The PDK used here is ASAP7 with modified .lib files: the timing, capacitance and power values were changed, while the .lef, .gds and wire RC files are unchanged. All results below are for the modified .lib, and differ from what the original PDK gives.

==> src/rtl/z16_wb_pkg.sv <==
// Shared types and constants for the Z16 write-back unit.
// Optional bypass outputs are enabled by defining Z16_WB_BYPASS_EN.
package z16_wb_pkg;

    localparam int REG_ADDR_W = 4;
    localparam int DATA_W     = 16;
    localparam int NUM_REGS   = 16;

    localparam logic [REG_ADDR_W-1:0] REG_ZERO = 4'h0;

    typedef logic [REG_ADDR_W-1:0] reg_addr_t;
    typedef logic [DATA_W-1:0]     reg_data_t;
    typedef logic [NUM_REGS-1:0]   reg_vec_t;

    typedef struct packed {
        reg_addr_t addr;
        reg_data_t data;
        logic      we;
    } wr_req_t;

    // r0 is hardwired, so it never gets a scoreboard bit.
    function automatic reg_vec_t reg_onehot(input reg_addr_t a);
        reg_vec_t r;
        r = '0;
        if (a != REG_ZERO) begin
            r[a] = 1'b1;
        end
        return r;
    endfunction

endpackage

==> src/rtl/z16_wb_load_queue.sv <==
// In-order FIFO of destination addresses for loads in flight.
// Part of z16_writeback_unit (optional bypass: Z16_WB_BYPASS_EN).
module z16_wb_load_queue
    import z16_wb_pkg::*;
#(
    parameter int DEPTH = 2
) (
    input  logic                  i_clk,
    input  logic                  i_rst,
    input  logic                  i_push,
    input  logic [REG_ADDR_W-1:0] i_push_addr,
    input  logic                  i_pop,
    output logic                  o_full,
    output logic                  o_empty,
    output logic [REG_ADDR_W-1:0] o_head
);

    localparam int PTR_W = (DEPTH > 1) ? $clog2(DEPTH) : 1;
    localparam int CNT_W = $clog2(DEPTH + 1);
    localparam logic [PTR_W-1:0] PTR_LAST = PTR_W'(DEPTH - 1);
    localparam logic [CNT_W-1:0] CNT_FULL = CNT_W'(DEPTH);

    reg_addr_t        mem [2**PTR_W];
    logic [PTR_W-1:0] wr_ptr;
    logic [PTR_W-1:0] rd_ptr;
    logic [CNT_W-1:0] cnt;
    logic             do_push;
    logic             do_pop;

    assign o_full  = (cnt == CNT_FULL);
    assign o_empty = (cnt == '0);
    assign o_head  = mem[rd_ptr];

    assign do_push = i_push && !o_full;
    assign do_pop  = i_pop && !o_empty;

    function automatic logic [PTR_W-1:0] ptr_inc(input logic [PTR_W-1:0] p);
        return (p == PTR_LAST) ? '0 : p + 1'b1;
    endfunction

    always_ff @(posedge i_clk or posedge i_rst) begin
        if (i_rst) begin
            wr_ptr <= '0;
            rd_ptr <= '0;
            cnt    <= '0;
        end else begin
            if (do_push) begin
                wr_ptr <= ptr_inc(wr_ptr);
            end
            if (do_pop) begin
                rd_ptr <= ptr_inc(rd_ptr);
            end
            case ({do_push, do_pop})
                2'b10:   cnt <= cnt + 1'b1;
                2'b01:   cnt <= cnt - 1'b1;
                default: cnt <= cnt;
            endcase
        end
    end

    always_ff @(posedge i_clk) begin
        if (do_push) begin
            mem[wr_ptr] <= i_push_addr;
        end
    end

endmodule

==> src/rtl/z16_writeback_unit.sv <==
// Register-file write master: merges ALU and load results, tracks busy regs.
// Define Z16_WB_BYPASS_EN to add commit-stage forwarding outputs.
module z16_writeback_unit
    import z16_wb_pkg::*;
#(
    parameter int LD_DEPTH = 2
) (
    input  logic        i_clk,
    input  logic        i_rst,
    input  logic        i_alu_valid,
    input  logic [3:0]  i_alu_rd_addr,
    input  logic [15:0] i_alu_data,
    output logic        o_alu_ready,
    input  logic        i_ld_issue_valid,
    input  logic [3:0]  i_ld_rd_addr,
    output logic        o_ld_issue_ready,
    input  logic        i_ld_resp_valid,
    input  logic [15:0] i_ld_resp_data,
    output logic        o_ld_resp_ready,
    output logic [3:0]  o_rd_addr,
    output logic        o_rd_we,
    output logic [15:0] o_rd_data,
    input  logic [3:0]  i_rs1_addr,
    input  logic [3:0]  i_rs2_addr,
    output logic        o_rs1_busy,
    output logic        o_rs2_busy,
    output logic [15:0] o_busy
`ifdef Z16_WB_BYPASS_EN
    ,
    output logic        o_rs1_fwd,
    output logic        o_rs2_fwd,
    output logic [15:0] o_fwd_data
`endif
);

    wr_req_t   wr_q;
    wr_req_t   wr_d;
    logic      wr_ld_q;
    logic      wr_ld_d;
    reg_vec_t  busy_q;
    reg_vec_t  busy_d;
    reg_vec_t  set_vec;
    reg_vec_t  clr_vec;

    logic      q_full;
    logic      q_empty;
    reg_addr_t q_head;

    logic      commit_hit;
    logic      issue_acc;
    logic      resp_acc;
    logic      alu_acc;

    z16_wb_load_queue #(
        .DEPTH (LD_DEPTH)
    ) u_ldq (
        .i_clk       (i_clk),
        .i_rst       (i_rst),
        .i_push      (issue_acc),
        .i_push_addr (i_ld_rd_addr),
        .i_pop       (resp_acc),
        .o_full      (q_full),
        .o_empty     (q_empty),
        .o_head      (q_head)
    );

    // A new load must not target a register whose write is landing now.
    assign commit_hit = wr_q.we && (wr_q.addr == i_ld_rd_addr);

    assign o_ld_issue_ready = !i_rst && !q_full
                            && !busy_q[i_ld_rd_addr] && !commit_hit;
    assign o_ld_resp_ready  = !i_rst && !q_empty;

    assign issue_acc = i_ld_issue_valid && o_ld_issue_ready;
    assign resp_acc  = i_ld_resp_valid && o_ld_resp_ready;

    // Busy check keeps an ALU write from overtaking an older load (WAW).
    assign o_alu_ready = !i_rst && !resp_acc && !busy_q[i_alu_rd_addr];
    assign alu_acc     = i_alu_valid && o_alu_ready;

    always_comb begin
        wr_d    = wr_q;
        wr_d.we = 1'b0;
        wr_ld_d = 1'b0;
        unique case (1'b1)
            resp_acc: begin
                wr_d.addr = q_head;
                wr_d.data = i_ld_resp_data;
                wr_d.we   = (q_head != REG_ZERO);
                wr_ld_d   = 1'b1;
            end
            alu_acc: begin
                wr_d.addr = i_alu_rd_addr;
                wr_d.data = i_alu_data;
                wr_d.we   = (i_alu_rd_addr != REG_ZERO);
            end
            default: begin
            end
        endcase
    end

    always_comb begin
        set_vec = issue_acc ? reg_onehot(i_ld_rd_addr) : '0;
        clr_vec = (wr_q.we && wr_ld_q) ? reg_onehot(wr_q.addr) : '0;
        busy_d  = (busy_q & ~clr_vec) | set_vec;
    end

    always_ff @(posedge i_clk or posedge i_rst) begin
        if (i_rst) begin
            wr_q    <= '0;
            wr_ld_q <= 1'b0;
            busy_q  <= '0;
        end else begin
            wr_q    <= wr_d;
            wr_ld_q <= wr_ld_d;
            busy_q  <= busy_d;
        end
    end

    assign o_rd_addr = wr_q.addr;
    assign o_rd_we   = wr_q.we;
    assign o_rd_data = wr_q.data;
    assign o_busy    = busy_q;

`ifdef Z16_WB_BYPASS_EN
    assign o_rs1_fwd  = wr_q.we && (wr_q.addr == i_rs1_addr)
                      && (i_rs1_addr != REG_ZERO);
    assign o_rs2_fwd  = wr_q.we && (wr_q.addr == i_rs2_addr)
                      && (i_rs2_addr != REG_ZERO);
    assign o_fwd_data = wr_q.data;
    assign o_rs1_busy = busy_q[i_rs1_addr] && !o_rs1_fwd;
    assign o_rs2_busy = busy_q[i_rs2_addr] && !o_rs2_fwd;
`else
    assign o_rs1_busy = busy_q[i_rs1_addr];
    assign o_rs2_busy = busy_q[i_rs2_addr];
`endif

endmodule

==> config.mk <==
export PLATFORM = asap7
export DESIGN_NAME = z16_writeback_unit
export DESIGN_NICKNAME = d
export VERILOG_FILES = /design/src/rtl/z16_wb_pkg.sv /design/src/rtl/z16_wb_load_queue.sv /design/src/rtl/z16_writeback_unit.sv
export SDC_FILE = /design/constraint.sdc
export NUM_CORES = 1
export LEC_CHECK = 0
export BUFFER_PORTS_ARGS = -buffer_cell BUFx2_ASAP7_75t_R
export CORE_MARGIN = 3
export CORE_UTILIZATION = 55
export CORNER = TC
export CTS_CLUSTER_DIAMETER = 30
export DETAILED_ROUTE_END_ITERATION = 6
export GPL_TIMING_DRIVEN = 0
export PLACE_DENSITY = 0.9
export SYNTH_ARGS = -nofsm -noshare
export SYNTH_HDL_FRONTEND = slang
export SYNTH_HIERARCHICAL = 1
export SYNTH_MINIMUM_KEEP_SIZE = 0
export SYNTH_SLANG_ARGS = --single-unit
export TC_NLDM_LIB_FILES = /design/modified/asap7sc7p5t_AO_RVT_TT_nldm_211120.lib /design/modified/asap7sc7p5t_INVBUF_RVT_TT_nldm_220122.lib /design/modified/asap7sc7p5t_OA_RVT_TT_nldm_211120.lib /design/modified/asap7sc7p5t_SIMPLE_RVT_TT_nldm_211120.lib /design/modified/asap7sc7p5t_SEQ_RVT_TT_nldm_220123.lib
==> constraint.sdc <==
# times in ps, capacitances in fF
create_clock -name i_clk -period 290 [get_ports i_clk]
set_input_delay 58 -clock i_clk [delete_from_list [all_inputs] [get_ports i_clk]]
set_output_delay 58 -clock i_clk [all_outputs]
set_load 2 [all_outputs]
==> asap7_excerpts/config.mk <==
# From asap7/config.mk (excerpt)
# A value set with ?= is a default, which the design's own settings replace.
export DONT_USE_CELLS          = *x1p*_ASAP7* *xp*_ASAP7*
export DONT_USE_CELLS          += SDF* ICG*
export IO_PLACER_H             ?= M4
export IO_PLACER_V             ?= M5
export PLACE_DENSITY ?= 0.60
export MIN_ROUTING_LAYER       ?= M2
export MIN_CLK_ROUTING_LAYER   ?= M4
export MAX_ROUTING_LAYER       ?= M7
==> asap7_excerpts/tech.lef <==
# From asap7/lef/asap7_tech_1x_201209.lef (excerpt)
LAYER M2
  TYPE ROUTING ;
  DIRECTION HORIZONTAL ;
  WIDTH 0.018 ;
  PITCH 0.045 0.036 ;
END M2
LAYER M3
  TYPE ROUTING ;
  DIRECTION VERTICAL ;
  PITCH 0.036 ;
  WIDTH 0.018 ;
END M3
LAYER M4
  TYPE ROUTING ;
  DIRECTION HORIZONTAL ;
  PITCH 0.048 ;
  WIDTH 0.024 ;
END M4
LAYER M5
  TYPE ROUTING ;
  DIRECTION VERTICAL ;
  PITCH 0.048 ;
  WIDTH 0.024 ;
END M5
LAYER M6
  TYPE ROUTING ;
  DIRECTION HORIZONTAL ;
  PITCH 0.064 ;
  WIDTH 0.032 ;
END M6
LAYER M7
  TYPE ROUTING ;
  DIRECTION VERTICAL ;
  PITCH 0.064 ;
  WIDTH 0.032 ;
  TYPE ROUTING ;
  DIRECTION VERTICAL ;
END M7
# From asap7/lef/asap7sc7p5t_28_R_1x_220121a.lef (excerpt)
SITE asap7sc7p5t
  CLASS CORE ;
  SIZE 0.054 BY 0.270 ;
END asap7sc7p5t
==> asap7_excerpts/setRC.tcl <==
# From asap7/setRC.tcl (excerpt)
# kohm/um and fF/um, for estimates until the routed wires are extracted.
set_layer_rc -layer M2 -resistance 4.62311E-02 -capacitance 1.84542E-01
set_layer_rc -layer M3 -resistance 3.63251E-02 -capacitance 1.53955E-01
set_layer_rc -layer M4 -resistance 2.03083E-02 -capacitance 1.89434E-01
set_layer_rc -layer M5 -resistance 1.93005E-02 -capacitance 1.71593E-01
set_layer_rc -layer M6 -resistance 1.18619E-02 -capacitance 1.76146E-01
set_layer_rc -layer M7 -resistance 1.25311E-02 -capacitance 1.47030E-01
set_wire_rc -signal -resistance 3.23151E-02 -capacitance 1.73323E-01
set_wire_rc -clock -resistance 5.13971E-02 -capacitance 1.44549E-01
==> asap7_excerpts/modified/cells.lib <==
/* modified .lib: these are not the original PDK's values */
/* Excerpt of the modified library that the flow read. It holds, for a selection of cell families,
   the type with the most total area after synthesis of run 1. Some cells of the worst setup path
   after synthesis of run 1 are included. Some of that path's arcs have their delay table, with only
   the index points near the path's slews and loads. Of an arc's conditions, only those that set its
   delay on the path are kept. Further tables are examples, with their first few index points only.
   All files have the units and conditions of the first. Other cells, attributes and tables are
   omitted. */
/* /design/modified/asap7sc7p5t_AO_RVT_TT_nldm_211120.lib (modified) */
library (asap7sc7p5t_AO_RVT_TT_nldm_211120) {
  delay_model : table_lookup;
  capacitive_load_unit (1,ff);
  leakage_power_unit : "1pW";
  time_unit : "1ps";
  voltage_unit : "1V";
  nom_voltage : 0.7;
  lu_table_template (delay_template_7x7_x1) {
    variable_1 : input_net_transition;
    variable_2 : total_output_net_capacitance;
  }
  cell (AO221x2_ASAP7_75t_R) {
    area : 0.16038;
    leakage_power () {
      value : 223.675;
    }
    pin (Y) {
      direction : output;
      function : "(A1 * A2) + (B1 * B2) + (C)";
      timing () {
        related_pin : "A1";
        timing_sense : positive_unate;
        timing_type : combinational;
        cell_rise (delay_template_7x7_x1) {
          index_1 ("5, 10");
          index_2 ("1.44, 2.88, 5.76");
          values ( \
            "20.3562, 23.0901, 27.5949", \
            "21.3179, 24.0462, 28.5591" \
          );
        }
      }
    }
    pin (A1) {
      direction : input;
      capacitance : 0.542052;
    }
    pin (A2) {
      direction : input;
      capacitance : 0.502704;
    }
    pin (B1) {
      direction : input;
      capacitance : 0.595193;
    }
    pin (B2) {
      direction : input;
      capacitance : 0.557423;
    }
    pin (C) {
      direction : input;
      capacitance : 0.553475;
    }
  }
}
/* /design/modified/asap7sc7p5t_INVBUF_RVT_TT_nldm_220122.lib (modified) */
library (asap7sc7p5t_INVBUF_RVT_TT_nldm_211120) {
  lu_table_template (delay_template_7x7_x1) {
    variable_1 : input_net_transition;
    variable_2 : total_output_net_capacitance;
  }
  cell (BUFx2_ASAP7_75t_R) {
    area : 0.0729;
    leakage_power () {
      value : 221.01;
    }
    pin (Y) {
      direction : output;
      function : "A";
      timing () {
        related_pin : "A";
        timing_sense : positive_unate;
        timing_type : combinational;
        cell_rise (delay_template_7x7_x1) {
          index_1 ("5, 10, 20");
          index_2 ("1.44, 2.88");
          values ( \
            "11.6546, 13.9364", \
            "12.878, 15.1118", \
            "15.1012, 17.3502" \
          );
        }
      }
    }
    pin (A) {
      direction : input;
      capacitance : 0.475508;
    }
  }
  cell (INVx1_ASAP7_75t_R) {
    area : 0.04374;
    leakage_power () {
      value : 55.7631;
    }
    pin (Y) {
      direction : output;
      function : "!A";
      timing () {
        related_pin : "A";
        timing_sense : negative_unate;
        timing_type : combinational;
        cell_rise (delay_template_7x7_x1) {
          index_1 ("5, 10");
          index_2 ("11.52, 23.04, 46.08");
          values ( \
            "35.7776, 68.4613, 133.806", \
            "37.0379, 69.6773, 135.019" \
          );
        }
      }
    }
    pin (A) {
      direction : input;
      capacitance : 0.477345;
    }
  }
}
/* /design/modified/asap7sc7p5t_OA_RVT_TT_nldm_211120.lib (modified) */
library (asap7sc7p5t_OA_RVT_TT_nldm_211120) {
  lu_table_template (delay_template_7x7_x1) {
    variable_1 : input_net_transition;
    variable_2 : total_output_net_capacitance;
  }
  power_lut_template (power_template_7x7_x1) {
    variable_1 : input_transition_time;
    variable_2 : total_output_net_capacitance;
  }
  cell (OA211x2_ASAP7_75t_R) {
    area : 0.11664;
    leakage_power () {
      value : 324.814;
    }
    pin (Y) {
      direction : output;
      function : "(A1 * B * C) + (A2 * B * C)";
      timing () {
        related_pin : "C";
        timing_sense : positive_unate;
        timing_type : combinational;
        when : "(A1 * !A2 * B)";
        cell_rise (delay_template_7x7_x1) {
          index_1 ("10, 20, 40");
          index_2 ("1.44, 2.88");
          values ( \
            "25.7515, 29.5311", \
            "27.4441, 31.2156", \
            "30.3942, 34.18" \
          );
        }
      }
      internal_power () {
        related_pin : "C";
        when : "(!A1 * A2 * B)";
        rise_power (power_template_7x7_x1) {
          index_1 ("5, 10, 20");
          index_2 ("1.44, 2.88");
          values ( \
            "0.228064, 0.235555", \
            "0.225675, 0.233335", \
            "0.223974, 0.231046" \
          );
        }
      }
    }
    pin (A1) {
      direction : input;
      capacitance : 0.405116;
    }
    pin (A2) {
      direction : input;
      capacitance : 0.429034;
    }
    pin (B) {
      direction : input;
      capacitance : 0.326864;
    }
    pin (C) {
      direction : input;
      capacitance : 0.335697;
    }
  }
  cell (OA21x2_ASAP7_75t_R) {
    area : 0.10206;
    pin (Y) {
      direction : output;
      function : "(A1 * B) + (A2 * B)";
      timing () {
        related_pin : "B";
        timing_sense : positive_unate;
        timing_type : combinational;
        when : "(A1 * !A2)";
        cell_rise (delay_template_7x7_x1) {
          index_1 ("80, 160");
          index_2 ("1.44, 2.88");
          values ( \
            "32.2074, 35.6797", \
            "39.9603, 43.5972" \
          );
        }
      }
    }
    pin (A1) {
      direction : input;
      capacitance : 0.460388;
    }
    pin (A2) {
      direction : input;
      capacitance : 0.48546;
    }
    pin (B) {
      direction : input;
      capacitance : 0.475303;
    }
  }
}
/* /design/modified/asap7sc7p5t_SIMPLE_RVT_TT_nldm_211120.lib (modified) */
library (asap7sc7p5t_SIMPLE_RVT_TT_nldm_211120) {
  lu_table_template (delay_template_7x7_x1) {
    variable_1 : input_net_transition;
    variable_2 : total_output_net_capacitance;
  }
  power_lut_template (power_template_7x7_x1) {
    variable_1 : input_transition_time;
    variable_2 : total_output_net_capacitance;
  }
  cell (AND2x2_ASAP7_75t_R) {
    area : 0.08748;
    leakage_power () {
      value : 332.525;
    }
    pin (Y) {
      direction : output;
      function : "(A * B)";
      timing () {
        related_pin : "A";
        timing_sense : positive_unate;
        timing_type : combinational;
        cell_rise (delay_template_7x7_x1) {
          index_1 ("5, 10");
          index_2 ("1.44, 2.88");
          values ( \
            "15.1086, 17.8946", \
            "16.0504, 18.828" \
          );
        }
      }
    }
    pin (A) {
      direction : input;
      capacitance : 0.391494;
    }
    pin (B) {
      direction : input;
      capacitance : 0.426321;
    }
  }
  cell (NAND2x1_ASAP7_75t_R) {
    area : 0.08748;
    leakage_power () {
      value : 124.993;
    }
    pin (Y) {
      direction : output;
      function : "(!A) + (!B)";
      timing () {
        related_pin : "A";
        timing_sense : negative_unate;
        timing_type : combinational;
        cell_rise (delay_template_7x7_x1) {
          index_1 ("5, 10");
          index_2 ("0.72, 1.44");
          values ( \
            "5.91495, 7.60454", \
            "6.89272, 8.63778" \
          );
        }
      }
    }
    pin (A) {
      direction : input;
      capacitance : 0.92087;
    }
    pin (B) {
      direction : input;
      capacitance : 0.921008;
    }
  }
  cell (NOR2x1_ASAP7_75t_R) {
    area : 0.08748;
    leakage_power () {
      value : 121.453;
    }
    pin (Y) {
      direction : output;
      function : "(!A * !B)";
      timing () {
        related_pin : "A";
        timing_sense : negative_unate;
        timing_type : combinational;
        cell_rise (delay_template_7x7_x1) {
          index_1 ("5, 10, 20");
          index_2 ("0.72, 1.44");
          values ( \
            "5.41275, 7.04902", \
            "6.28966, 7.93885", \
            "7.68195, 9.51706" \
          );
        }
      }
      internal_power () {
        related_pin : "B";
        rise_power (power_template_7x7_x1) {
          index_1 ("5, 10, 20");
          index_2 ("0.72, 1.44, 2.88");
          values ( \
            "0.262293, 0.267434, 0.271127", \
            "0.253977, 0.261887, 0.264081", \
            "0.248268, 0.252482, 0.257165" \
          );
        }
      }
    }
    pin (A) {
      direction : input;
      capacitance : 0.881197;
    }
    pin (B) {
      direction : input;
      capacitance : 0.895118;
    }
  }
  cell (OR2x2_ASAP7_75t_R) {
    area : 0.08748;
    pin (Y) {
      direction : output;
      function : "(A) + (B)";
      timing () {
        related_pin : "B";
        timing_sense : positive_unate;
        timing_type : combinational;
        cell_rise (delay_template_7x7_x1) {
          index_1 ("10, 20");
          index_2 ("1.44, 2.88");
          values ( \
            "14.6865, 17.2789", \
            "17.1992, 19.7234" \
          );
        }
      }
    }
    pin (A) {
      direction : input;
      capacitance : 0.405374;
    }
    pin (B) {
      direction : input;
      capacitance : 0.416611;
    }
  }
  cell (OR3x1_ASAP7_75t_R) {
    area : 0.08748;
    leakage_power () {
      value : 188.682;
    }
    pin (Y) {
      direction : output;
      function : "(A) + (B) + (C)";
    }
    pin (A) {
      direction : input;
      capacitance : 0.473207;
    }
    pin (B) {
      direction : input;
      capacitance : 0.44245;
    }
    pin (C) {
      direction : input;
      capacitance : 0.442678;
    }
  }
  cell (TIEHIx1_ASAP7_75t_R) {
    area : 0.04374;
    leakage_power () {
      value : 1.2188;
    }
    pin (H) {
      direction : output;
      function : "1";
    }
  }
  cell (XNOR2x2_ASAP7_75t_R) {
    area : 0.16038;
    leakage_power () {
      value : 300.402;
    }
    pin (Y) {
      direction : output;
      function : "(A * B) + (!A * !B)";
      timing () {
        related_pin : "A";
        timing_sense : positive_unate;
        timing_type : combinational;
        when : "B";
        cell_rise (delay_template_7x7_x1) {
          index_1 ("5, 10, 20");
          index_2 ("1.44, 2.88");
          values ( \
            "16.7581, 19.5862", \
            "17.6417, 20.4695", \
            "19.3621, 22.1805" \
          );
        }
      }
    }
    pin (A) {
      direction : input;
      capacitance : 0.739218;
    }
    pin (B) {
      direction : input;
      capacitance : 0.714664;
    }
  }
}
/* /design/modified/asap7sc7p5t_SEQ_RVT_TT_nldm_220123.lib (modified) */
library (asap7sc7p5t_SEQ_RVT_TT_nldm_220123) {
  lu_table_template (delay_template_7x7) {
    variable_1 : input_net_transition;
    variable_2 : total_output_net_capacitance;
  }
  power_lut_template (passive_power_template_7x1) {
    variable_1 : input_transition_time;
  }
  cell (DFFASRHQNx1_ASAP7_75t_R) {
    area : 0.37908;
    leakage_power () {
      value : 334.724;
    }
    pin (QN) {
      direction : output;
      function : "IQN";
      timing () {
        related_pin : "CLK";
        timing_sense : non_unate;
        timing_type : rising_edge;
        cell_rise (delay_template_7x7) {
          index_1 ("5, 10");
          index_2 ("0.72, 1.44");
          values ( \
            "40.5159, 44.6134", \
            "41.8785, 45.9745" \
          );
        }
      }
    }
    pin (CLK) {
      direction : input;
      capacitance : 0.388835;
      internal_power () {
        when : "(!D * !RESETN * !SETN * !QN)";
        rise_power (passive_power_template_7x1) {
          index_1 ("5, 10");
          values ( \
            "0.365809, 0.361828" \
          );
        }
      }
    }
    pin (D) {
      direction : input;
      capacitance : 0.47181;
    }
    pin (RESETN) {
      direction : input;
      capacitance : 0.621424;
    }
    pin (SETN) {
      direction : input;
      capacitance : 0.906738;
    }
    ff (IQN,IQNN) {
      clear : "!SETN";
      clocked_on : "CLK";
      next_state : "!D";
      preset : "!RESETN";
    }
  }
}
(results with the modified .lib)
Yosys cells after proc, flatten, opt, wreduce, memory -nomap -nowiden
Memory sizes are Yosys's and may differ from the RTL's.
Index checks and enable logic that the tools add are counted.
W data, S select, Z words.
{"block": "classes", "addsub": 4, "mul": 0, "div": 0, "order_cmp": 7, "n_eq_ne": 4, "shifts": 0, "mux": 23, "n_bitwise": 3, "n_reduce_logical": 29}
{"cell": "$mux W16", "n": 4}
{"cell": "$pmux W21 S2", "n": 1}
{"cell": "$lt A4 B5 Y1 const B", "n": 5}
{"cell": "$and A16 B16 Y16", "n": 1}
{"cell": "$bmux W1 S4", "n": 4}
{"cell": "$not A16 Y16", "n": 1}
{"cell": "$or A16 B16 Y16", "n": 1}
{"cell": "$reduce_bool A4 Y1", "n": 4}
{"cell": "$logic_and A1 B1 Y1", "n": 15}
{"cell": "$mux W1", "n": 11}
{"cell": "$demux W1 S4", "n": 2}
{"cell": "$ge A4 B1 Y1 const B", "n": 2}
{"cell": "$logic_not A1 Y1", "n": 7}
{"cell": "$eq A2 B2 Y1 const B", "n": 2}
{"cell": "$eq A4 B4 Y1", "n": 1}
{"cell": "$pmux W2 S2", "n": 1}
{"cell": "$reduce_bool A2 Y1", "n": 2}
{"cell": "$add A1 B1 Y1 const B", "n": 2}
{"cell": "$add A2 B1 Y2 const B", "n": 1}
{"cell": "$eq A2 B1 Y1 const B", "n": 1}
{"cell": "$logic_not A2 Y1", "n": 1}
{"cell": "$sub A2 B1 Y2 const B", "n": 1}
{"block": "word_totals", "ff_bits": 42, "latch_bits": 0, "ram_bits": 8, "mem_bits_ro": 0, "output_inout_bits": 42, "wordCells": 79, "memories": 1}
{"name": "u_ldq.mem", "words": 2, "width": 4, "rd": 1, "rd_ports_with_merged_regs": 0, "write_ports": 1, "line_no": "z16_wb_load_queue.sv:23", "text": "reg_addr_t mem [2**PTR_W];"}

Logic depth before layout (Yosys ltp)
Gate-level depths: netlist of run 1.
{"block": "logic_depth", "depth_word": 9, "ltp_mapped": 11, "ltp_nobuf": 9}

Hierarchy
Netlist of run 1, hierarchy kept.
{"module": "z16_writeback_unit", "instances": 1, "cells_each": 343, "area_per_inst_um2": 42.617, "seq_area_each_um2": 14.026}
{"module": "z16_wb_load_queue", "instances": 1, "cells_each": 66, "area_per_inst_um2": 8.777, "seq_area_each_um2": 3.849}

Least setup slack after synthesis of run 1
No wires, ideal clock.
{"block": "synth_timing", "path_type": "input-to-output", "start": "in i_rst", "end": "out o_alu_ready", "t_arrival_ps": 222.3, "slack_ps": 9.7, "cell_stages": 5, "cell_sequence": "INVx1 -> OA21x2 -> OA211x2 -> OR2x2 -> BUFx2"}
{"block": "synth_between", "elab_chain_cells": 6}
{"item": "start: declaration", "line_no": "z16_writeback_unit.sv:9", "text": "input logic i_rst,"}
{"item": "$logic_not A1 Y1 (no source line) *"}
{"item": "$logic_and A1 B1 Y1", "line_no": "z16_writeback_unit.sv:72", "text": "assign o_ld_resp_ready = !i_rst && !q_empty;"}
{"item": "$logic_and A1 B1 Y1", "line_no": "z16_writeback_unit.sv:75", "text": "assign resp_acc = i_ld_resp_valid && o_ld_resp_ready;"}
{"item": "$logic_not A1 Y1", "line_no": "z16_writeback_unit.sv:78", "text": "assign o_alu_ready = !i_rst && !resp_acc && !busy_q[i_alu_rd_addr];"}
{"item": "$logic_and A1 B1 Y1 * (2 in a row)", "line_no": "z16_writeback_unit.sv:78"}
{"item": "end: declaration", "line_no": "z16_writeback_unit.sv:13", "text": "output logic o_alu_ready,"}
Every way passes the cells marked *; elsewhere a longest branch is shown, timed or not.

Worst setup path in the final report of run 1
{"block": "layout_timing", "start": "reg busy_q[11], in the netlist o_busy[11]", "end": "out o_rs1_busy"}
{"block": "layout_between", "elab_chain_cells": 2}
{"item": "start: declaration", "line_no": "z16_writeback_unit.sv:40", "text": "reg_vec_t busy_q;"}
{"item": "start signal: assignment", "line_no": "z16_writeback_unit.sv:116", "text": "busy_q <= busy_d;"}
{"item": "$bmux W1 S4", "line_no": "z16_writeback_unit.sv:134", "text": "assign o_rs1_busy = busy_q[i_rs1_addr];"}
{"item": "$mux W1 (implied by the code)", "line_no": "z16_writeback_unit.sv:134"}
{"item": "end: declaration", "line_no": "z16_writeback_unit.sv:25", "text": "output logic o_rs1_busy,"}
No other way between the ends. The select of a mux whose other input is x is not followed.

Cells and area after synthesis of run 1, for the excerpt's cell types
{"cell_type": "DFFASRHQNx1", "n": 41, "total_area_um2": 15.542}
{"cell_type": "OA211x2", "n": 49, "total_area_um2": 5.715}
{"cell_type": "NOR2x1", "n": 36, "total_area_um2": 3.149}
{"cell_type": "AO221x2", "n": 19, "total_area_um2": 3.047}
{"cell_type": "NAND2x1", "n": 34, "total_area_um2": 2.974}
{"cell_type": "INVx1", "n": 63, "total_area_um2": 2.756}
{"cell_type": "BUFx2", "n": 23, "total_area_um2": 1.677}
{"cell_type": "AND2x2", "n": 17, "total_area_um2": 1.487}
{"cell_type": "OR3x1", "n": 17, "total_area_um2": 1.487}
{"cell_type": "XNOR2x2", "n": 5, "total_area_um2": 0.802}
{"cell_type": "OA21x2", "n": 6, "total_area_um2": 0.612}
{"cell_type": "OR2x2", "n": 5, "total_area_um2": 0.437}
{"cell_type": "TIEHIx1", "n": 2, "total_area_um2": 0.087}
{"cell_type": "other types (20)", "n": 92, "total_area_um2": 11.620}
{"cell_type": "total", "n": 409, "total_area_um2": 51.394}

Worst setup path after synthesis of run 1, arc by arc
No wires, ideal clock.
{"block": "synth_launch", "path_type": "input-to-output", "port_arrival_ps": 58.0}
{"cell_type": "INVx1", "pins": "A -> Y", "edges": "fall -> rise", "input_transition_ps": 0.0, "fanout": 38, "output_load_fF": 23.47, "cell_delay_ps": 68.5, "out_arrival_ps": 126.5}
{"cell_type": "OA21x2", "pins": "B -> Y", "edges": "rise -> rise", "input_transition_ps": 148.5, "fanout": 2, "output_load_fF": 1.26, "cell_delay_ps": 38.4, "out_arrival_ps": 164.8}
{"cell_type": "OA211x2", "pins": "C -> Y", "edges": "rise -> rise", "input_transition_ps": 13.3, "fanout": 3, "output_load_fF": 2.56, "cell_delay_ps": 29.2, "out_arrival_ps": 194.1}
{"cell_type": "OR2x2", "pins": "B -> Y", "edges": "rise -> rise", "input_transition_ps": 17.5, "fanout": 1, "output_load_fF": 0.48, "cell_delay_ps": 14.9, "out_arrival_ps": 208.9}
{"cell_type": "BUFx2", "pins": "A -> Y", "edges": "rise -> rise", "input_transition_ps": 5.4, "fanout": 2, "output_load_fF": 2.48, "cell_delay_ps": 13.4, "out_arrival_ps": 222.3}
{"block": "synth_capture", "t_arrival_ps": 222.3, "required_ps": 232.0, "slack_ps": 9.7}

(results with the modified .lib)
==> run metrics, run 1 <==
Main synth FF type DFFASRHQNx1; Die Y 15.67 um; commonest non-fill, non-tap cell in the layout BUFx2; worst slew pin tran 82.33 ps; GP Congestion 0.6417; Worst-path clk slew 31 ps; # IOs 95; Num CTS Buffers 5; Global Route Usage Sum 0.06825; grt ovf 0; largest net degree at the start of global routing 39; area grow syn2layout 24.91%; CP Data Required Time 232 ps; YS warnings 33; Crit path largest cell delay 46 ps; wire per inst 2.281 um; worst-path fanout max 5; Worst Setup End Kind output pin; routed vias/inst 7.211; # diodes 0; Sink Count 49; initial drt markers 140; total power 1.402 mW; final slew viol count 0; largest family of logic cells by synthesized area compound AO/OA/AOI/OAI gates; cell area after synthesis 51.40 um^2; post-place instance area 61.79 um^2; die area 245.4 um^2; number of I/O port buffers 92; drt pass-1 iters 4; filler instances 462; cells along the critical path BUFx3 > NAND2x1 > OA211x2 > OR3x1 > OA211x2 > OR2x2 > BUFx2 > BUFx6f; max cap viols 0; Leak 74.16 nW; row count 34; layout cell share with drive strength beyond 1 0.4751; # DRC 0; Die X 15.67 um; compound-cell area share of the yosys netlist 0.2729; fin area 64.20 um^2; number of library cell types mapped by synthesis 33; post-synthesis adder-cell area fraction 0; endpoints failing setup 0; flops & latches, synth 49; fin nets 614; DP HPWL 1.124 mm; CTS Root Cell BUFx2; first-pass GRT wire length 2.159 mm; Final period util 0.9849; Synth Instances 409; post-layout min period 285.6 ps; total core area 88.24 um^2; clk_skew 4.611 ps; highest-count cells in the layout ignoring fill and taps 114 x BUFx2, 61 x INVx1, 49 x OA211x2, 41 x DFFASRHQNx1, 41 x TIEHIx1; Post-Syn Area per Cell 0.1257 um^2; Slowest cell on crit path DFFASRHQNx1; clk buf depth 2; Critical Path Most Common Cell OA211x2; status complete, no violations; Slew headroom 0.7427; Max H-tree Level 2; DRT antenna net count 0; Setup CP Type register to output pin; peak supply drop 0.006228 V; Max Fclk 3.501 GHz; Starting Density 0.5825; Final Hold Violating Endpoints 0; CTS tree done; WP data arrival 228 ps; ys async rst share 0.8367; Worst Hold Class input pin to async pin; Seq/Total Area, Yosys 0.3478; Total Wirelength 1.437 mm; post-synthesis simple-gate area fraction 0.2406; power per cell area 21840 mW/mm^2; post-layout util 0.7275; vias in the first global route 4096; Worst-Skew Late Latency 38 ps; routed vias 4543; Worst Setup Start Kind register; xor/xnor cell area share of the yosys netlist 0.01872
==> registers in the layout, summed over array words and instances (netlist names) <==
name          flops
wr_ld_q           1
u_ldq/rd_ptr      1
u_ldq/wr_ptr      1
o_rd_we           1
u_ldq/mem         8
u_ldq/cnt         2
o_rd_data        16
o_rd_addr         4
o_busy           15
==> logic make-up (layout without fill, tap and decap cells) <==
| family | after synthesis | count (layout) |
|---|---|---|
| buffers and inverters | 99 | 213 |
| AOI/OAI and AO/OA | 119 | 119 |
| and+or+nand+nor | 133 | 133 |
| other | 3 | 42 |
| DFF | 49 | 49 |
| xor gates and xnor gates | 6 | 6 |
==> worst max-delay path, delay by kind of cell, from the launching register on <==
family | cells | cell delay [ps]
flip-flops | 1 | 46
AND/OR/NAND/NOR | 3 | 43
buffers and inverters | 3 | 39
AO/OA/AOI/OAI | 2 | 62
==> where the power goes <==
| group | total (mW) | switching [mW] | internal, mW | leakage, nW |
|---|---|---|---|---|
| clock | 0.116 | 0.0613 | 0.0547 | 1.63 |
| sequential | 0.532 | 0.0674 | 0.465 | 10.2 |
| combinational | 0.754 | 0.336 | 0.417 | 62.3 |
| total | 1.40 | 0.465 | 0.937 | 74.2 |
==> synth_stat cells (5+ instances only) <==
master | instances | share of area
AO32x1 | 12 | 0.027
OR3x1 | 17 | 0.029
BUFx2 | 23 | 0.033
BUFx6f | 8 | 0.023
DFFASRHQNx1 | 41 | 0.30
AND3x1 | 6 | 0.010
AOI21x1 | 5 | 0.011
NAND2x1 | 34 | 0.058
AND2x2 | 17 | 0.029
INVx1 | 63 | 0.054
AO221x2 | 19 | 0.059
OR4x1 | 6 | 0.012
XNOR2x2 | 5 | 0.016
OR2x2 | 5 | 0.0085
NOR2x1 | 36 | 0.061
DFFHQNx1 | 8 | 0.045
OA21x2 | 6 | 0.012
OA211x2 | 49 | 0.11
AO21x2 | 8 | 0.016
AO21x1 | 17 | 0.029
==> metrics by stage <==
step                      cells  setup slack [ps]  setup TNS, ps  hold WS (ps)
after global routing        630            -1.109         -1.109         17.45
after CTS                   624             1.331              0         19.64
after detailed placement    608            -47.21         -506.2         48.78
after global placement      608            -48.55         -512.7         49.05
after floorplan             448             9.671              0         47.03
final                       630             4.385              0         19.88
==> repair_timing <==
item	CTS	global route
gates resized for setup	4	6
setup buffers	8	7
endpoints found under the setup margin	3	3
pin swaps	1	7
hold buffers	0	0
==> layer usage <==
layer  vias up  routed length, um  track usage
M3         382                653       0.1280
M7           -                  0            0
M2        2369                433       0.1370
M4         113                200      0.02874
M1        1675                  -            -
M6           0                  0            0
M5           4                151      0.04134
==> path summary, 6_finish.rpt <==
kind,to,start,slack [ps],cells past startpoint
hold reg to reg,u_ldq/mem[1][3],u_ldq/mem[1][3],48,2
max in group asynchronous,o_rd_data[7],i_rst,231,2
setup reg to reg,u_ldq/mem[0][1],o_rd_addr[0],20,10
hold / removal,u_ldq/wr_ptr,i_rst,20,2
setup / recovery,o_rs1_busy,o_busy[11],4,8
min in group i_clk,u_ldq/mem[1][1],i_ld_rd_addr[1],31,2
==> area by class of cell <==
type | instances | area, um^2 | area share
multi-input combinational | 258 | 27.35 | 0.4261
inverter | 64 | 2.887 | 0.04497
clock buffer | 6 | 0.6853 | 0.01067
sequential | 49 | 17.88 | 0.2784
buffer | 34 | 3.149 | 0.04906
tie | 42 | 1.837 | 0.02862
timing repair buffer | 107 | 8.238 | 0.1283
tap | 68 | 1.983 | 0.03089
clock inverter | 2 | 0.1895 | 0.002953
No activity file was read; power rests on OpenSTA's default activity.
==> run 2, diff against run 1 <==
- CELL_PAD_IN_SITES_DETAIL_PLACEMENT: unset -> 0
- CELL_PAD_IN_SITES_GLOBAL_PLACEMENT: unset -> 2
- CORE_UTILIZATION: 55 -> 35
- PLACE_DENSITY: 0.9 -> 0.91
(results with the modified .lib)
==> run 2 against run 1 <==
Register-to-register slack improved by 5 ps. Cell count rose by 2.5%. Global-route usage fell by 1.5 points. Clock power rose by 15%. Routed wire length rose by 4.7%. Non-clock buffer count fell by 2. Worst hold slack improved by 0.43 ps. Critical path depth did not move. Worst setup slack improved by 1.5 ps.
==> run metrics, run 2 (synthesis results as in run 1) <==
status complete, no violations; largest net degree at the start of global routing 39 (unchanged); filler instances 786 (+70%); vias in the first global route 4021 (-1.8%); drt pass-1 iters 4 (unchanged); Switching Share 0.3249 (-0.006845); setup TNS 0 ps (unchanged); Slowest cell on crit path DFFASRHQNx1; Max Fclk 3.519 GHz (+0.52%); M4 WL 147 um (-27%); Global Route Usage Sum 0.05340 (-0.01485); Clk pwr share 0.094 (+0.011); max FFs per register 16 (unchanged); worst-path fanout max 4 (-1); GP Congestion 0.5539 (-14%); part of the power in registers 0.378 (about the same); clk buf depth 2 (unchanged); Worst-Skew Late Latency 39 ps (about the same); die area 328.2 um^2 (+34%); number of I/O port buffers 92 (unchanged); Num CTS Buffers 5 (unchanged); Cell Int Power 0.9490 mW (+1.3%); RSZ-0062 raised after global routing false; CP Data Required Time 232 ps (about the same); Final Hold Violating Endpoints 0 (unchanged); WP data arrival 226 ps (about the same); routed vias/inst 6.828 (-5.3%); area grow syn2layout 25.53%; highest-count cells in the layout ignoring fill and taps 112 x BUFx2, 61 x INVx1, 49 x OA211x2, 41 x DFFASRHQNx1, 41 x TIEHIx1; Die X 18.12 um (+16%); layout cell share with drive strength beyond 1 0.4732 (-0.001875); power per cell area 21790 mW/mm^2 (-0.22%); Worst-path clk slew 19 ps (-12 ps); post-place instance area 62.31 um^2 (+0.85%); M2 wire length 545 um (+26%); Worst Hold Class input pin to async pin; Max H-tree Level 2 (unchanged); Starting Density 0.3676 (-0.2148); DP HPWL 1.208 mm (+7.4%); # DRC 0 (unchanged); Slew headroom 0.7297 (-0.01305); WL M3 644 um (-1.4%); row count 43 (+26%); peak supply drop 0.005825 V (-6.5%); initial drt markers 126 (-10%); Setup CP Type register to output pin; commonest non-fill, non-tap cell in the layout BUFx2; total core area 139.8 um^2 (+58%); post-layout min period 284.1 ps (-1.482 ps); Worst Setup Start Kind register; Crit path largest cell delay 43 ps (-3 ps); clk_skew 2.850 ps (-1.761 ps); CTS Root Cell BUFx4; grt ovf 0 (unchanged); cts-stage hold buffer count 0 (unchanged); cells along the critical path BUFx3 > NAND2x1 > OA211x2 > OR3x1 > OA211x2 > OR2x2 > BUFx2 > BUFx2; Sink Count 49 (unchanged); Total Wirelength 1.504 mm (+4.7%); wire per inst 2.328 um (+2.1%); combinational fraction of design power 0.527 (-0.011); endpoints failing setup 0 (unchanged); # IOs 95 (unchanged); # diodes 0 (unchanged); routed vias 4411 (-2.9%); Leak 73.69 nW (-0.64%); Die Y 18.12 um (+16%); CTS tree done; fin area 64.52 um^2 (+0.50%); Worst Setup End Kind output pin; fin nets 612 (-0.33%); switching power 0.4568 mW (-1.8%); max cap viols 0 (unchanged); DRT antenna net count 0 (unchanged); first-pass GRT wire length 2.188 mm (+1.3%); worst slew pin tran 86.50 ps (+4.176 ps); final slew viol count 0 (unchanged); Final period util 0.9798 (-0.005109)
## run 2: cell count changes in the layout (fill, tap and decap cells not counted)
cell and delta:
BUFx2 -2, BUFx6f -2, INVx5 -1, BUFx3 -2, BUFx4 +5
## run 2: final cells by class
class	count	area (um^2)	area share
Multi-Input combinational cell	258	27.35	0.4240
Sequential cell	49	17.88	0.2771
Timing Repair Buffer	104	7.844	0.1216
Buffer	35	3.222	0.04994
Inverter	64	2.887	0.04475
Tap cell	86	2.508	0.03887
Tie cell	42	1.837	0.02847
Clock buffer	7	0.9040	0.01401
Clock inverter	1	0.08748	0.001356
## run 2: power by group through the flow
| stage | registers [mW] | clock network [mW] | logic (mW) |
|---|---|---|---|
| global route | 0.538 | 0.142 | 0.782 |
| detailed placement | 0.552 | 0 | 0.695 |
| finish | 0.532 | 0.133 | 0.741 |
| CTS | 0.535 | 0.136 | 0.724 |
| global placement | 0.550 | 0 | 0.691 |
| floorplan | 0.538 | 0 | 0.514 |
## run 2: timing repair
action | in CTS | in global routing
setup buffers | 5 | 7
resized for setup | 4 | 4
pin swaps | 1 | 3
endpoints found under the setup margin | 3 | 3
## run 2: worst max-delay path, delay by kind of cell (launching register included)
family                 cells  cell delay, ps
AO/OA/AOI/OAI              2              61
buffers and inverters      3              40
flip-flops                 1              43
AND/OR/NAND/NOR            3              42
## run 2: final timing paths
check	from	end	slack (ps)	cells past startpoint
setup / recovery	o_busy[9]	o_rs2_busy	6	8
hold / removal	i_rst	u_ldq/rd_ptr	20	2
setup reg to reg	o_rd_addr[3]	u_ldq/mem[0][2]	24	9
hold reg to reg	u_ldq/mem[1][3]	u_ldq/mem[1][3]	49	2
max in group asynchronous	i_rst	o_busy[3]	230	2
min in group i_clk	i_ld_rd_addr[0]	u_ldq/mem[0][0]	34	2
## run 2: per-layer routing
layer / vias up / part of all wire / track usage
M1: 1671 / - / -
M2: 2311 / 0.36 / 0.1128
M3: 315 / 0.43 / 0.09660
M4: 111 / 0.098 / 0.01899
M5: 3 / 0.11 / 0.03464
M6: 0 / 0.0013 / 0
M7: - / 0 / 0
## run 2: per-stage QoR
step / utilization / power (mW) / cells / setup WS, ps / hold WS [ps]
2_1_floorplan: - / 1.052 / 448 / 9.671 / 47.03
3_3_place_gp: 0.4457 / 1.241 / 626 / -55.79 / 48.53
3_5_place_dp: 0.4457 / 1.247 / 626 / -58.07 / 48.91
4_1_cts: 0.4564 / 1.395 / 639 / 0.4269 / 19.53
5_1_grt: 0.4615 / 1.461 / 646 / 0.2838 / 18.96
6_report: 0.4615 / 1.406 / 646 / 5.867 / 20.31
==> run 3, diff against run 2 <==
- ABC_AREA: unset -> 1
- CORE_UTILIZATION: 35 -> 36
- GPL_TIMING_DRIVEN: 0 -> unset
(results with the modified .lib)
==> run 3 against run 2 <==
Worst setup slack better by 32 ps. Fmax up 13%. Cell count up 11%. Combinational power down 21%. Sequential power down 3%. Clock skew down 0.24 ps. First-iteration DRC count down 35%. Critical path depth down 1. Synthesized area up 19%. Sequential cell count unchanged. Via count up 1.1%. Cell area up 10%. Critical endpoint is now o_rs1_busy. Largest power group unchanged. Highest routed layer is now M5.
==> run metrics, run 3 <==
status complete, no violations; part of the power in registers 0.428 (+0.050); setup TNS 0 ps (unchanged); initial drt markers 82 (-35%); drt pass-1 iters 4 (unchanged); Final WS setup 37.62 ps (+31.75 ps); cts-stage hold buffer count 0 (unchanged); max FFs per register 16 (unchanged); layout cell share with drive strength beyond 1 0.2597 (-0.2135); worst slew pin tran 93.59 ps (+7.082 ps); YS warnings 33 (unchanged); final slew viol count 0 (unchanged); Synth top cells by count 83 x NAND2x1, 63 x NOR2x1, 59 x INVx1, 52 x AO21x1, 50 x NAND3x1; grt ovf 0 (unchanged); commonest non-fill, non-tap cell in the layout BUFx2; endpoints failing setup 0 (unchanged); cell area after synthesis 61.22 um^2 (+19%); post-layout min period 252.4 ps (-31.75 ps); M2 wire length 577 um (+5.9%); flops & latches, synth 49 (unchanged); CTS tree done; DP HPWL 1.313 mm (+8.7%); Num CTS Buffers 5 (unchanged); WL M3 738 um (+15%); RSZ-0062 raised after global routing false; clk buf depth 2 (unchanged); Max H-tree Level 2 (unchanged); Setup CP Type register to output pin; Starting Density 0.3707 (+0.003093); peak supply drop 0.004404 V (-24%); area share of the largest cell type after synthesis 0.2539 (-0.04854); area grow syn2layout 16.24%; fin nets 672 (+9.8%); WP data arrival 194 ps (-32 ps); Synth Instances 500 (+22%); switching power 0.4624 mW (+1.2%); post-place instance area 70.44 um^2 (+13%); row count 47 (+9.3%); Worst Setup End Kind output pin; Total Wirelength 1.576 mm (+4.8%); worst-path fanout max 6 (+2); Hold WS 25.33 ps (+5.025 ps); GP Congestion 0.5727 (+3.4%); CP Data Required Time 232 ps (about the same); # diodes 0 (unchanged); highest-count cells in the layout ignoring fill and taps 96 x BUFx2, 83 x NAND2x1, 63 x NOR2x1, 59 x INVx1, 52 x AO21x1; Synth area leaders DFFASRHQNx1 25%, NAND3x1 13%, NAND2x1 12%; largest net degree at the start of global routing 23 (-41%); CTS Root Cell BUFx4; Seq/Total Area, Yosys 0.2920 (-0.05583); Final period util 0.8703 (-0.1095); combinational fraction of design power 0.483 (-0.044); first-pass GRT wire length 2.387 mm (+9.1%); power per cell area 16970 mW/mm^2 (-22%); # DRC 0 (unchanged); Main synth FF type DFFASRHQNx1; pre-CTS setup slack 48.26 ps (+106.3 ps); Die X 19.04 um (+5.1%); Sink Count 49 (unchanged); Cell Int Power 0.7451 mW (-21%); max cap viols 0 (unchanged); Post-Syn Area per Cell 0.1224 um^2 (-2.6%); Leak 69.73 nW (-5.4%); Worst-path clk slew 17 ps (-2 ps); Worst-Skew Late Latency 39 ps (about the same); Clk pwr share 0.088 (-0.006); Worst Setup Start Kind register; CTS resizes 0 (-4); die area 362.5 um^2 (+10%); Worst Hold Class input pin to async pin; routed vias 4461 (+1.1%); Synth area leader DFFASRHQNx1; routed vias/inst 6.248 (-8.5%); M4 WL 141 um (-4.1%); Worst R2R Path Depth 11 (+2); Die Y 19.04 um (+5.1%); post-CTS setup buffer count 0 (-5); total core area 165.1 um^2 (+18%); Final Hold Violating Endpoints 0 (unchanged); Max Fclk 3.962 GHz (+13%); fin area 71.17 um^2 (+10%); Slew headroom 0.7075 (-0.02213); total power 1.208 mW (-14%); Global Route Usage Sum 0.05261 (-0.0007863); number of library cell types mapped by synthesis 33 (unchanged); ys async rst share 0.8367 (unchanged); vias in the first global route 4277 (+6.4%); DRT antenna net count 0 (unchanged); most instantiated library cell after synthesis NAND2x1; clk_skew 2.615 ps (-0.2351 ps); wire per inst 2.207 um (-5.2%); Switching Share 0.3829 (+0.05798); # IOs 95 (unchanged); number of I/O port buffers 93 (+1.1%)
## run 3: cell types whose count changed after synthesis, sizes merged, moves of 24 or more
cell and delta:
NAND2 +61, AO21 +27, NOR2 +28, AOI21 +24, NAND3 +50, OA211 -49
## run 3: cell type report
cell class / instances / area (um^2)
Fill cell: 922 / 93.98
Multi-Input combinational cell: 345 / 36.89
Sequential cell: 49 / 17.88
Timing Repair Buffer: 100 / 7.450
Inverter: 76 / 3.645
Tap cell: 94 / 2.741
Tie cell: 42 / 1.837
Clock buffer: 8 / 0.7290
## run 3: power groups by stage
stage                     clock network (mW)  logic, mW  registers [mW]
after floorplan                            0      0.498           0.483
after global placement                     0      0.587           0.525
after detailed placement                   0      0.590           0.526
after CTS                              0.110      0.593           0.518
after global routing                   0.115      0.620           0.524
final                                  0.107      0.583           0.517
## run 3: cells by family (layout without fill, tap and decap cells)
group,Yosys count,count (layout),share of synthesized area
AO/OA/AOI/OAI,85,85,0.1393
XOR/XNOR,7,7,0.01858
buffers and inverters,103,184,0.1034
flip-flops,49,49,0.2920
other,3,42,0.002143
AND/OR/NAND/NOR,253,253,0.4446
## run 3: stage by stage
step	util	std cells
6_report	0.4309	714
5_1_grt	0.4309	714
4_1_cts	0.4309	714
3_5_place_dp	0.4265	706
3_3_place_gp	0.4265	706
2_1_floorplan	-	539
## run 3: worst paths after layout
check,end,startpoint,slack [ps]
setup / recovery,o_rs1_busy,o_busy[4],38
hold / removal,u_ldq/wr_ptr,i_rst,25
setup reg to reg,u_ldq/mem[0][0],u_ldq/cnt[0],67
hold reg to reg,u_ldq/mem[0][3],u_ldq/mem[0][3],43
max in group asynchronous,o_rd_we,i_rst,182
min in group i_clk,o_rd_data[14],i_alu_data[14],28
## run 3: critical path, stage by stage, from the launching register on
cell	delay, ps
DFFASRHQNx1	70
AO21x1	20
AO21x1	15
NAND2x1	6
NOR2x1	5
OR3x1	20
NAND2x1	5
BUFx2	13
## run 3: metal layers
layer / vias to the layer above / track usage / share of wire
M5: 0 / 0.02529 / 0.076
M3: 226 / 0.1019 / 0.47
M2: 2412 / 0.1080 / 0.37
M1: 1755 / - / -
M6: 0 / 0 / 0
M4: 68 / 0.02181 / 0.089
M7: - / 0 / 0
